<file path="src/rtl/sonar_pkg.sv">
// Shared state encoding, default timing constants and sizing helpers for the
// multi-channel ultrasonic ranging block.
package sonar_pkg;

    typedef enum logic [2:0] {
        S_IDLE      = 3'd0,
        S_TRIGGER   = 3'd1,
        S_WAIT_RISE = 3'd2,
        S_MEASURE   = 3'd3,
        S_HOLDOFF   = 3'd4
    } state_t;

    localparam int DEF_NUM_CH  = 4;
    localparam int DEF_CNT_W   = 16;
    localparam int DEF_TRIG_PD = 1000;    // 10 us at 100 MHz
    localparam int DEF_TIMEOUT = 60000;
    localparam int DEF_HOLDOFF = 100000;

    function automatic int max3(input int a, input int b, input int c);
        int m;
        m = (a > b) ? a : b;
        return (m > c) ? m : c;
    endfunction

    function automatic int ch_width(input int n);
        return (n > 1) ? $clog2(n) : 1;
    endfunction

endpackage

</file>
<file path="src/rtl/sonar_sync.sv">
// Two-flop synchronizer bringing one asynchronous echo line into the clk domain.
module sonar_sync (
    input  logic clk,
    input  logic rst,
    input  logic d,
    output logic q
);

    logic sync_p0;

    always_ff @(posedge clk) begin
        if (rst) begin
            sync_p0 <= 1'b0;
            q       <= 1'b0;
        end else begin
            sync_p0 <= d;
            q       <= sync_p0;
        end
    end

endmodule

</file>
<file path="src/rtl/sonar_array.sv">
// Round-robin ultrasonic sensor scanner: triggers each channel in turn, times
// its echo pulse, and publishes one result per channel with a timeout flag.
module sonar_array
    import sonar_pkg::*;
#(
    parameter int NUM_CH  = DEF_NUM_CH,
    parameter int CNT_W   = DEF_CNT_W,
    parameter int TRIG_PD = DEF_TRIG_PD,
    parameter int TIMEOUT = DEF_TIMEOUT,
    parameter int HOLDOFF = DEF_HOLDOFF,
    localparam int CH_W   = ch_width(NUM_CH)
) (
    input  logic              clk,
    input  logic              rst,
    input  logic              send_trig,
    input  logic              cont,
    input  logic [NUM_CH-1:0] echo,
    output logic [NUM_CH-1:0] trig,
    output logic              idle,
    output logic [CNT_W-1:0]  count_echo,
    output logic [CH_W-1:0]   ch_id,
    output logic              valid,
    output logic              timeout
);

    // One shared timer covers the trigger pulse, the echo window and the holdoff.
    localparam int TMR_W = $clog2(max3(TRIG_PD, TIMEOUT, HOLDOFF) + 1);

    localparam logic [TMR_W-1:0] TRIG_LAST = TMR_W'(TRIG_PD - 1);
    localparam logic [TMR_W-1:0] TMO_LAST  = TMR_W'(TIMEOUT - 1);
    localparam logic [TMR_W-1:0] HOLD_LAST = TMR_W'(HOLDOFF - 1);
    localparam logic [CH_W-1:0]  CH_LAST   = CH_W'(NUM_CH - 1);

    state_t             state;
    state_t             state_nxt;
    logic [TMR_W-1:0]   timer;
    logic [CH_W-1:0]    ch;
    logic [CNT_W-1:0]   count;
    logic [NUM_CH-1:0]  echo_s;
    logic               echo_cur;
    logic               trig_done;
    logic               tmo_hit;
    logic               hold_done;
    logic               last_ch;

    for (genvar i = 0; i < NUM_CH; i++) begin : g_sync
        sonar_sync u_sync (
            .clk (clk),
            .rst (rst),
            .d   (echo[i]),
            .q   (echo_s[i])
        );
    end

    assign echo_cur  = echo_s[ch];
    assign trig_done = (timer == TRIG_LAST);
    assign tmo_hit   = (timer == TMO_LAST);
    assign hold_done = (timer == HOLD_LAST);
    assign last_ch   = (ch == CH_LAST);

    always_ff @(posedge clk) begin
        if (rst) begin
            state <= S_IDLE;
        end else begin
            state <= state_nxt;
        end
    end

    always_comb begin
        state_nxt = state;
        case (state)
            S_IDLE: begin
                if (send_trig || cont) begin
                    state_nxt = S_TRIGGER;
                end
            end
            S_TRIGGER: begin
                if (trig_done) begin
                    state_nxt = S_WAIT_RISE;
                end
            end
            S_WAIT_RISE: begin
                if (tmo_hit) begin
                    state_nxt = S_HOLDOFF;
                end else if (echo_cur) begin
                    state_nxt = S_MEASURE;
                end
            end
            S_MEASURE: begin
                if (tmo_hit || !echo_cur) begin
                    state_nxt = S_HOLDOFF;
                end
            end
            S_HOLDOFF: begin
                if (hold_done) begin
                    state_nxt = (!last_ch || cont) ? S_TRIGGER : S_IDLE;
                end
            end
            default: state_nxt = S_IDLE;
        endcase
    end

    always_comb begin
        idle = (state == S_IDLE);
        trig = '0;
        if (state == S_TRIGGER) begin
            trig[ch] = 1'b1;
        end
    end

    // The timer keeps running through S_MEASURE so the timeout bounds the whole ping.
    always_ff @(posedge clk) begin
        if (rst) begin
            timer      <= '0;
            ch         <= '0;
            count      <= '0;
            count_echo <= '0;
            ch_id      <= '0;
            valid      <= 1'b0;
            timeout    <= 1'b0;
        end else begin
            valid <= 1'b0;
            case (state)
                S_IDLE: begin
                    timer <= '0;
                    ch    <= '0;
                end
                S_TRIGGER: begin
                    timer <= trig_done ? '0 : timer + TMR_W'(1);
                end
                S_WAIT_RISE: begin
                    timer <= timer + TMR_W'(1);
                    if (tmo_hit) begin
                        timer      <= '0;
                        count_echo <= '1;
                        ch_id      <= ch;
                        timeout    <= 1'b1;
                        valid      <= 1'b1;
                    end else if (echo_cur) begin
                        // The cycle that revealed the rise is the first high cycle.
                        count <= CNT_W'(1);
                    end
                end
                S_MEASURE: begin
                    if (tmo_hit) begin
                        timer      <= '0;
                        count_echo <= '1;
                        ch_id      <= ch;
                        timeout    <= 1'b1;
                        valid      <= 1'b1;
                    end else if (!echo_cur) begin
                        timer      <= '0;
                        count_echo <= count;
                        ch_id      <= ch;
                        timeout    <= 1'b0;
                        valid      <= 1'b1;
                    end else begin
                        timer <= timer + TMR_W'(1);
                        count <= count + CNT_W'(1);
                    end
                end
                S_HOLDOFF: begin
                    if (hold_done) begin
                        timer <= '0;
                        ch    <= last_ch ? '0 : ch + CH_W'(1);
                    end else begin
                        timer <= timer + TMR_W'(1);
                    end
                end
                default: begin
                    timer <= '0;
                end
            endcase
        end
    end

endmodule
</file>
<file path="config.mk">
export PLATFORM = asap7
export DESIGN_NAME = sonar_array
export DESIGN_NICKNAME = d
export VERILOG_FILES = /design/src/rtl/sonar_pkg.sv /design/src/rtl/sonar_sync.sv /design/src/rtl/sonar_array.sv
export SDC_FILE = /design/constraint.sdc
export NUM_CORES = 1
export LEC_CHECK = 0
export BUFFER_PORTS_ARGS = -buffer_cell BUFx3_ASAP7_75t_R
export CORE_AREA = 1 1 10.8 13.4
export CORNER = BC
export DETAILED_ROUTE_END_ITERATION = 10
export DIE_AREA = 0 0 11.8 14.4
export HOLD_SLACK_MARGIN = 6.0
export SYNTH_ARGS = -nofsm -noshare
export SYNTH_HDL_FRONTEND = slang
export SYNTH_SLANG_ARGS = --single-unit
</file>
<file path="constraint.sdc">
# times in ps, capacitances in fF
create_clock -name clk -period 270 [get_ports clk]
set_input_delay 0 -clock clk [delete_from_list [all_inputs] [get_ports clk]]
set_output_delay 0 -clock clk [all_outputs]
set_load 1 [all_outputs]
</file>
==> flow_summary_export.csv, run 1 <==
group,metric,value,unit
clock_network,hold_buffers,24,
setup_path,crit_family,"simple AND/OR/NAND/NOR gates",
routing,vias,2884,
setup_path,reg2reg_to,"count[12]",
timing,period_needed,260,ps
final_layout,nets,386,
setup_path,crit_fanout,11,
floorplanning,ios,33,
final_layout,layout-drive-gt1-share,37.4,%
pwr,power_density,18700,mW/mm2
yosys,yosysSeqAreaShare,43.9,%
yosys,ys_ff_latch,66,
run_status,status,"complete, no violations",
floorplanning,die_area,170,um2
timing,skew,2.70,ps
final_layout,fill_cells,619,
routing,via_per_inst,6.11,
timing,finalCritPeriodShare,96.3,%
clock_network,cts_sinks,66,
final_layout,final_common_cell,"DFFHQNx1",
clock_network,cts_buffers,9,
timing,setup_slack,10.1,ps
setup_path,ff2ff_setup_slack,10,ps
timing,setup_violations,0,
setup_path,timing.critical_path.buf_inv,0,
pwr,ir_worst_vdd,4.32,mV
placed_design,post_dp_cell_area,49.1,um2
timing,final_hold_viol_count,0,
grt,grt_pass1_vias,2790,
floorplanning,start_util,37.0,%
clock_network,clock_latency,46,ps
setup_path,cp_slowest_cell,"DFFHQNx1",
setup_path,path_cells,"OR5x1, OR4x2, OAI21x1, OR4x1, OR3x1, AND3x1",
setup_path,crit_arrival,297,ps
setup_path,r2r_cells,6,
yosys,syn_area,43.9,um2
timing,tightestPinTransition,85.3,ps
clock_network,path_clk_slew,15,ps
placed_design,io_buffers,32,
final_layout,utilization,44.2,%
flow_run,drv_cap,0,
timing,hold_ws,8.96,ps
setup_path,cp.depth,6,
setup_path,required,307,ps
placed_design,dp_slack,9.42,ps
floorplanning,coreArea,119,um2
yosys,netlist.area_leader.share,43.9,%
final_layout,final_cells,472,
clock_network,cts_tree,"built",
final_layout,n_antenna_cell,0,
placed_design,hpwl,532,um
grt,grtUsageTotal,5.77,%
routing,dr.pass1.iters,4,
timing,drv_slew,0,
yosys,synth_top_cell_by_area,"DFFHQNx1",
grt,grt_pass1_wl,1260,um
setup_path,criticalPathCategory,"reg -> reg",
grt,grt-ovfl-total,0,
routing,wl_per_cell,1.60,um
routing,ant_nets,0,
timing,relSlewSlack,73.3,%
yosys,avgSynthCellArea,0.139,um2
final_layout,fin_area,52.5,um2
yosys,yosysWarningCount,1,
setup_path,crit_path_start,"timer[0]",
routing,drt-total-wl,755,um
setup_path,startpoint_type,"register",
setup_path,max_stage_delay,51,ps
yosys,synth_area_leaders,"DFFHQNx1 (44%), AOI221x1 (7.4%), AND3x1 (5.8%)",
worst_hold_path,holdPathStages,6,
timing,fin_setup_tns,0,ps
floorplanning,fp-row-count,45,
setup_path,cp-end-kind,"register",
floorplanning,die_h,14.4,um
yosys,synthDistinctLibCells,30,
routing,drtIter0Drc,70,
placed_design,place_inst,433,
pwr,power.leakage,32.0,nW
floorplanning,die_x,11.8,um
setup_path,r2r_start,"timer[0]",
placed_design,gp_congestion,0.539,
pwr,power,982,uW
clock_network,post_cts_resized,0,
setup_path,endpoint,"count[12]",
grt,grt_max_degree,22,
clock_network,clockBufferDepth,2,
yosys,synth_nets,323,
final_layout,layout_common_cells,"DFFHQNx1 (66), BUFx3 (44), INVx1 (34)",
timing,rsz0062_at_grt,"no",
yosys,syn_inst,315,
clock_network,cts-root-buf,"BUFx4",
routing,drc,0,
clock_network,ctsHtreeMaxLevel,3,
timing,max_freq,3850,MHz
final_layout,syn_to_final_growth,19.6,%
worst_hold_path,hold_path_class,"in -> reg",
clock_network,cts_setup_buffers,0,
-- area by class of cell --
class | count | area (um2) | share of cell area (%)
Clock buffer | 14 | 1.57 | 3.00
Clock inverter | 1 | 0.0729 | 0.139
Inverter | 34 | 1.49 | 2.83
Multi-Input combinational cell | 199 | 21.9 | 41.7
Sequential cell | 66 | 19.2 | 36.7
Tap cell | 90 | 2.62 | 5.00
Timing Repair Buffer | 68 | 5.60 | 10.7
-- routing by layer --
metal	wire [um]	GRT usage [%]	part of all wire, %
M2	312	12.6	41
M3	373	11.0	49
M4	52	2.89	6.9
M5	17	1.74	2.3
M6	0	0	0
M7	0	0	0
-- sequential cells by signal, summed over array words and instances, names as in the netlist, 2 cells and up --
register	count
g_sync.u_sync.q	4
ch_id	2
count_echo	16
ch	2
g_sync.u_sync.sync_p0	4
timer	17
count	16
state	3
-- synthesized netlist by cell type --
cell,count
AND2x2,20
OA31x2,1
NAND3x1,2
BUFx3,2
OR3x2,2
AOI221x1,16
NOR3x1,1
INVx1,34
BUFx2,13
OR5x1,7
OR2x2,11
BUFx6f,1
AND3x1,29
OA22x2,1
XOR2x2,7
OA21x2,6
AO21x1,2
XNOR2x2,2
OR4x1,13
AND4x1,3
NAND2x1,17
AOI211x1,1
OAI21x1,16
DFFHQNx1,66
OA211x2,7
AOI21x1,4
OR3x1,16
NOR2x1,12
OR3x4,2
OR4x2,1
-- logic make-up after synthesis --
kind of cell	Yosys count	share of synthesized area, %
buffers and inverters	50	6.28
DFF	66	43.9
and+or+nand+nor	136	28.9
xor gates and xnor gates	9	3.29
AOI/OAI and AO/OA	54	17.6
-- worst register-to-register path, stage delays in order, from the launching register on --
cell      delay, ps
DFFHQNx1         51
OR5x1            44
OR4x2            40
OAI21x1          31
OR4x1            46
OR3x1            23
AND3x1           18
-- how the worst min path moves through the flow --
stage	start	endpoint	slack [ps]
detailed placement	echo[2]	g_sync[2].u_sync.sync_p0	13
CTS	cont	state[0]	7
finish	cont	state[0]	9
floorplan	echo[0]	g_sync[0].u_sync.sync_p0	2
global placement	echo[1]	g_sync[1].u_sync.sync_p0	13
global route	echo[0]	g_sync[0].u_sync.sync_p0	9
-- power by group --
part           switching (mW)  leakage (nW)  internal [mW]
combinational           0.130          19.9          0.133
clock                   0.128          1.27          0.137
sequential             0.0293          10.8          0.424
total                   0.288          32.0          0.695
Power figures use the tool's default switching activity.
==> inputs of run 2 (changes only) <==
--- a/config.mk
+++ b/config.mk
@@ -11,6 +11,7 @@
 export DETAILED_ROUTE_END_ITERATION = 10
 export DIE_AREA = 0 0 11.8 14.4
 export HOLD_SLACK_MARGIN = 6.0
+export REMOVE_ABC_BUFFERS = 1
 export SYNTH_ARGS = -nofsm -noshare
 export SYNTH_HDL_FRONTEND = slang
 export SYNTH_SLANG_ARGS = --single-unit
==> constraint.sdc (replaced) <==
# times in ps, capacitances in fF
create_clock -name clk -period 250 [get_ports clk]
set_input_delay 0 -clock clk [delete_from_list [all_inputs] [get_ports clk]]
set_output_delay 0 -clock clk [all_outputs]
set_load 1 [all_outputs]
==> run 2 against run 1 <==
Worst hold slack hardly changed; design area is 2.7% higher; sequential cell count unchanged; register-to-register slack got worse by 3 ps; via count rose by 2.4%; critical path depth is 1 higher; global-route usage rose by 0.074 points; maximum frequency increased by 7.0%.
==> flow_summary_export.csv, run 2 (synthesized netlist as in run 1, its figures left out) <==
group,metric,value,unit
clock_network,cts_sinks,66,
routing,vias,2954,
grt,grtUsageTotal,5.84,%
grt,grt_pass1_vias,2981,
setup_path,path_cells,"OR5x2, OR4x2, OAI21x1, OR4x1, BUFx3, OAI21x1, AND3x1",
pwr,power.leakage,34.3,nW
floorplanning,die_h,14.4,um
setup_path,cp_slowest_cell,"OR5x2",
clock_network,ctsHtreeMaxLevel,3,
final_layout,layout_common_cells,"DFFHQNx1 (66), BUFx3 (58), INVx1 (34)",
placed_design,gp_congestion,0.530,
timing,skew,3.21,ps
routing,drc,0,
timing,drv_slew,0,
worst_hold_path,hold_path_class,"in -> reg",
pwr,power,1.07,mW
floorplanning,coreArea,119,um2
timing,rsz0062_at_grt,"no",
clock_network,cts_setup_buffers,0,
setup_path,crit_path_start,"timer[3]",
setup_path,crit_fanout,10,
routing,drt-total-wl,764,um
floorplanning,fp-row-count,45,
placed_design,hpwl,547,um
placed_design,io_buffers,32,
clock_network,cts-root-buf,"BUFx4",
timing,finalCritPeriodShare,97.2,%
setup_path,reg2reg_to,"count[8]",
clock_network,path_clk_slew,16,ps
timing,final_hold_viol_count,0,
setup_path,ff2ff_setup_slack,7,ps
routing,wl_m4,39,um
setup_path,required,294,ps
setup_path,startpoint_type,"register",
setup_path,criticalPathCategory,"reg -> reg",
setup_path,endpoint,"count[8]",
final_layout,syn_to_final_growth,22.8,%
grt,grt-ovfl-total,0,
setup_path,crit_family,"simple AND/OR/NAND/NOR gates",
timing,tightestPinTransition,84.6,ps
final_layout,final_common_cell,"DFFHQNx1",
floorplanning,die_x,11.8,um
flow_run,drv_cap,0,
routing,via_per_inst,6.05,
setup_path,crit_top_cell,"OAI21x1",
floorplanning,ios,33,
setup_path,r2r_start,"timer[3]",
clock_network,clock_latency,47,ps
timing,max_freq,4110,MHz
timing,fin_setup_tns,0,ps
final_layout,largest_reg_flops,17,
pwr,ir_worst_vdd,4.44,mV
final_layout,largest-register,"timer",
final_layout,layout-drive-gt1-share,40.5,%
pwr,power_density,19900,mW/mm2
setup_path,cp-end-kind,"register",
clock_network,cts_buffers,9,
routing,wl_per_cell,1.57,um
run_status,status,"complete, no violations",
routing,dr.pass1.iters,3,
setup_path,crit_arrival,287,ps
setup_path,r2r_cells,7,
clock_network,clockBufferDepth,2,
final_layout,reg_top3,"timer: 17 flops, count: 16 flops, count_echo: 16 flops",
setup_path,cp.depth,7,
final_layout,final_cells,488,
grt,grt_pass1_wl,1300,um
routing,m3WireLength,402,um
final_layout,n_antenna_cell,0,
routing,drtIter0Drc,49,
placed_design,place_inst,448,
routing,wl_m2,295,um
floorplanning,start_util,37.0,%
timing,setup_violations,0,
final_layout,nets,401,
setup_path,max_stage_delay,50,ps
floorplanning,die_area,170,um2
timing,relSlewSlack,73.6,%
setup_path,timing.critical_path.buf_inv,1,
clock_network,cts_tree,"built",
grt,grt_max_degree,22,
routing,ant_nets,0,
timing,period_needed,243,ps
==> run 2: how the worst min path moves through the flow <==
| stage | start | to | slack [ps] | cells past startpoint |
|---|---|---|---|---|
| final | cont | state[0] | 9 | 6 |
| after global routing | cont | state[0] | 8 | 6 |
| after CTS | cont | state[0] | 8 | 6 |
| after detailed placement | echo[3] | g_sync[3].u_sync.sync_p0 | 13 | 2 |
| after global placement | echo[3] | g_sync[3].u_sync.sync_p0 | 13 | 2 |
| after floorplan | rst | g_sync[0].u_sync.q | -5 | 1 |
==> run 2: final cells by class <==
cell class,instances,area (um2)
flip-flops and latches,66,19.2
multi-input cells,199,21.9
repair buffers,83,6.94
inverters,34,1.49
well taps,90,2.62
clock buffers,15,1.60
fillers,615,64.9
clock inverters,1,0.0729
==> run 2: metal layers <==
| metal | vias up | global-route usage, % | part of all wire (%) |
|---|---|---|---|
| M7 | - | 0 | 0 |
| M6 | 0 | 0 | 0 |
| M5 | 0 | 2.27 | 3.4 |
| M4 | 30 | 2.17 | 5.1 |
| M3 | 71 | 12.4 | 53 |
| M2 | 1596 | 11.4 | 39 |
| M1 | 1257 | - | - |
==> run 2: power by group <==
part / internal (mW) / switching [mW]
sequential: 0.458 / 0.0289
combinational: 0.152 / 0.145
clock: 0.149 / 0.139
==> run 2: through the flow <==
stage,instance area (um2),util [%],hold WS (ps),setup slack (ps)
floorplan,42.6,-,-4.79,-23.8
global placement,50.4,42.4,13.1,5.45
detailed placement,50.4,42.4,13.2,2.24
CTS,53.8,45.3,7.81,4.64
global route,53.9,45.4,8.26,0.418
finish,53.9,45.4,8.97,6.96
==> run 2: repair_timing <==
action                                 4_1_cts  5_1_grt
hold buffers                                24        0
resized for setup                            0        3
endpoints found under the hold margin       27        0
setup endpoints to repair                    0       21
==> run 2: worst reg2reg max path, delay by kind of cell (launching register included) <==
kind / cells / stage delay [ps]
AO/OA/AOI/OAI: 2 / 30
flip-flops: 1 / 41
AND/OR/NAND/NOR: 4 / 144
buffers and inverters: 1 / 25
==> inputs of run 3 (changes only) <==
--- a/config.mk
+++ b/config.mk
@@ -6,11 +6,12 @@
 export NUM_CORES = 1
 export LEC_CHECK = 0
 export BUFFER_PORTS_ARGS = -buffer_cell BUFx3_ASAP7_75t_R
-export CORE_AREA = 1 1 10.8 13.4
+export CORE_AREA = 1 1 8.9 11
 export CORNER = BC
 export DETAILED_ROUTE_END_ITERATION = 10
-export DIE_AREA = 0 0 11.8 14.4
+export DIE_AREA = 0 0 9.9 12
 export HOLD_SLACK_MARGIN = 6.0
+export PLACE_DENSITY = 0.79
 export REMOVE_ABC_BUFFERS = 1
 export SYNTH_ARGS = -nofsm -noshare
 export SYNTH_HDL_FRONTEND = slang
==> run 3 against run 2 <==
Clock skew up 0.90 ps; cell count decreased by 4.5%; non-clock buffer count decreased by 4; maximum frequency decreased by 0.71%; critical path depth down 1; worst setup slack got worse by 1.7 ps; register-to-register slack worse by 2 ps; critical path type unchanged; critical endpoint unchanged.
==> flow_summary_export.csv, run 3 (synthesized netlist as in run 1, its figures left out) <==
group,metric,value,unit
run_status,status,"complete, no violations",
clock_network,cts_tree,"built",
final_layout,final_common_cell,"DFFHQNx1",
timing,finalCritPeriodShare,97.9,%
setup_path,required,289,ps
timing,max_freq,4090,MHz
final_layout,layout_common_cells,"DFFHQNx1 (66), BUFx3 (54), BUFx2 (36)",
grt,grt-ovfl-total,0,
pwr,p_sw,313,uW
timing,setup_violations,0,
setup_path,endpoint,"count[8]",
timing,hold_ws,9.01,ps
setup_path,path_cells,"OR5x1, OR4x2, OAI21x1, OR4x1, OR3x1, AND3x1",
grt,grt_pass1_wl,1230,um
floorplanning,die_x,9.90,um
placed_design,dp_slack,6.93,ps
pwr,ir_worst_vdd,4.91,mV
final_layout,utilization,69.3,%
final_layout,syn_to_final_growth,20.2,%
grt,grt_pass1_vias,2871,
setup_path,ff2ff_setup_slack,5,ps
routing,vias,2953,
setup_path,cp_slowest_cell,"OR4x1",
routing,drt-total-wl,722,um
routing,via_per_inst,6.34,
worst_hold_path,hold_path_class,"in -> reg",
timing,skew,4.11,ps
placed_design,gp_congestion,0.550,
clock_network,cts_setup_buffers,0,
pwr,swShare,30.4,%
grt,grt_max_degree,22,
final_layout,nets,397,
pwr,internal_power,717,uW
final_layout,fin_area,52.8,um2
floorplanning,die_h,12,um
timing,final_hold_viol_count,0,
final_layout,final_cells,466,
clock_network,cts_sinks,66,
setup_path,cp-end-kind,"register",
floorplanning,start_util,57.7,%
timing,tightestPinTransition,84.2,ps
clock_network,clockBufferDepth,2,
setup_path,crit_arrival,283,ps
pwr,clkPwrFrac,24.3,%
final_layout,reg_top3,"timer: 17 flops, count: 16 flops, count_echo: 16 flops",
pwr,p_comb_share,28.7,%
placed_design,place_inst,426,
pwr,power.leakage,33.4,nW
timing,setup_slack,5.22,ps
setup_path,r2r_cells,6,
routing,ant_nets,0,
setup_path,crit_path_start,"timer[3]",
placed_design,post_dp_cell_area,49.6,um2
pwr,seq_power_share,47.0,%
final_layout,layout-drive-gt1-share,39.6,%
setup_path,startpoint_type,"register",
setup_path,criticalPathCategory,"reg -> reg",
floorplanning,fp-row-count,36,
grt,grtUsageTotal,7.87,%
pwr,power,1.03,mW
clock_network,clock_latency,46,ps
routing,wl_per_cell,1.55,um
timing,relSlewSlack,73.7,%
setup_path,crit_fanout,11,
clock_network,cts-root-buf,"BUFx2",
setup_path,r2r_start,"timer[3]",
flow_run,drv_cap,0,
clock_network,path_clk_slew,24,ps
floorplanning,coreArea,76.1,um2
timing,rsz0062_at_grt,"no",
final_layout,largest_reg_flops,17,
routing,dr.pass1.iters,3,
timing,period_needed,245,ps
routing,drtIter0Drc,52,
clock_network,ctsHtreeMaxLevel,3,
timing,fin_setup_tns,0,ps
pwr,power_density,19500,mW/mm2
placed_design,io_buffers,32,
final_layout,n_antenna_cell,0,
floorplanning,die_area,119,um2
clock_network,cts_buffers,9,
final_layout,largest-register,"timer",
floorplanning,ios,33,
setup_path,max_stage_delay,43,ps
routing,drc,0,
setup_path,reg2reg_to,"count[8]",
placed_design,hpwl,507,um
timing,drv_slew,0,
## run 3: what timing repair did
action	CTS	global route
gates resized for setup	0	1
hold buffers	24	0
setup endpoints to repair	0	13
hold endpoints to repair	26	0
## run 3: critical path: cells and delay by family, from the launching register on
family,cells,cell delay [ps]
and+or+nand+nor,5,164
DFF,1,43
AOI/OAI and AO/OA,1,27
## run 3: layout make-up
class / count / area (um2)
fillers: 383 / 23.3
well taps: 72 / 2.10
multi-input cells: 199 / 21.9
inverters: 34 / 1.49
clock inverters: 1 / 0.0729
clock buffers: 15 / 1.34
flip-flops and latches: 66 / 19.2
repair buffers: 79 / 6.62
## run 3: worst min-delay path by stage
| stage | start | end | slack, ps | depth (start not counted) |
|---|---|---|---|---|
| 2_1_floorplan | rst | g_sync[0].u_sync.q | -5 | 1 |
| 3_3_place_gp | echo[3] | g_sync[3].u_sync.sync_p0 | 13 | 2 |
| 3_5_place_dp | echo[0] | g_sync[0].u_sync.sync_p0 | 13 | 2 |
| 4_1_cts | cont | state[0] | 8 | 6 |
| 5_1_grt | cont | state[0] | 7 | 6 |
| 6_report | cont | state[0] | 9 | 6 |
## run 3: routing by layer
| layer | global-route usage (%) | wire, um | vias to the layer above | share of wire, % |
|---|---|---|---|---|
| M1 | - | - | 1249 | - |
| M2 | 15.4 | 270 | 1589 | 37 |
| M3 | 16.8 | 384 | 81 | 53 |
| M4 | 2.59 | 37 | 34 | 5.1 |
| M5 | 3.51 | 29 | 0 | 4.0 |
| M6 | 0 | 0 | 0 | 0 |
| M7 | 0 | 0 | - | 0 |
## run 3: power groups by stage
stage | clock, mW | combinational (mW) | sequential (mW)
after CTS | 0.252 | 0.297 | 0.484
after detailed placement | 0 | 0.284 | 0.501
after floorplan | 0 | 0.197 | 0.500
final | 0.250 | 0.296 | 0.484
after global placement | 0 | 0.283 | 0.501
after global routing | 0.265 | 0.309 | 0.487
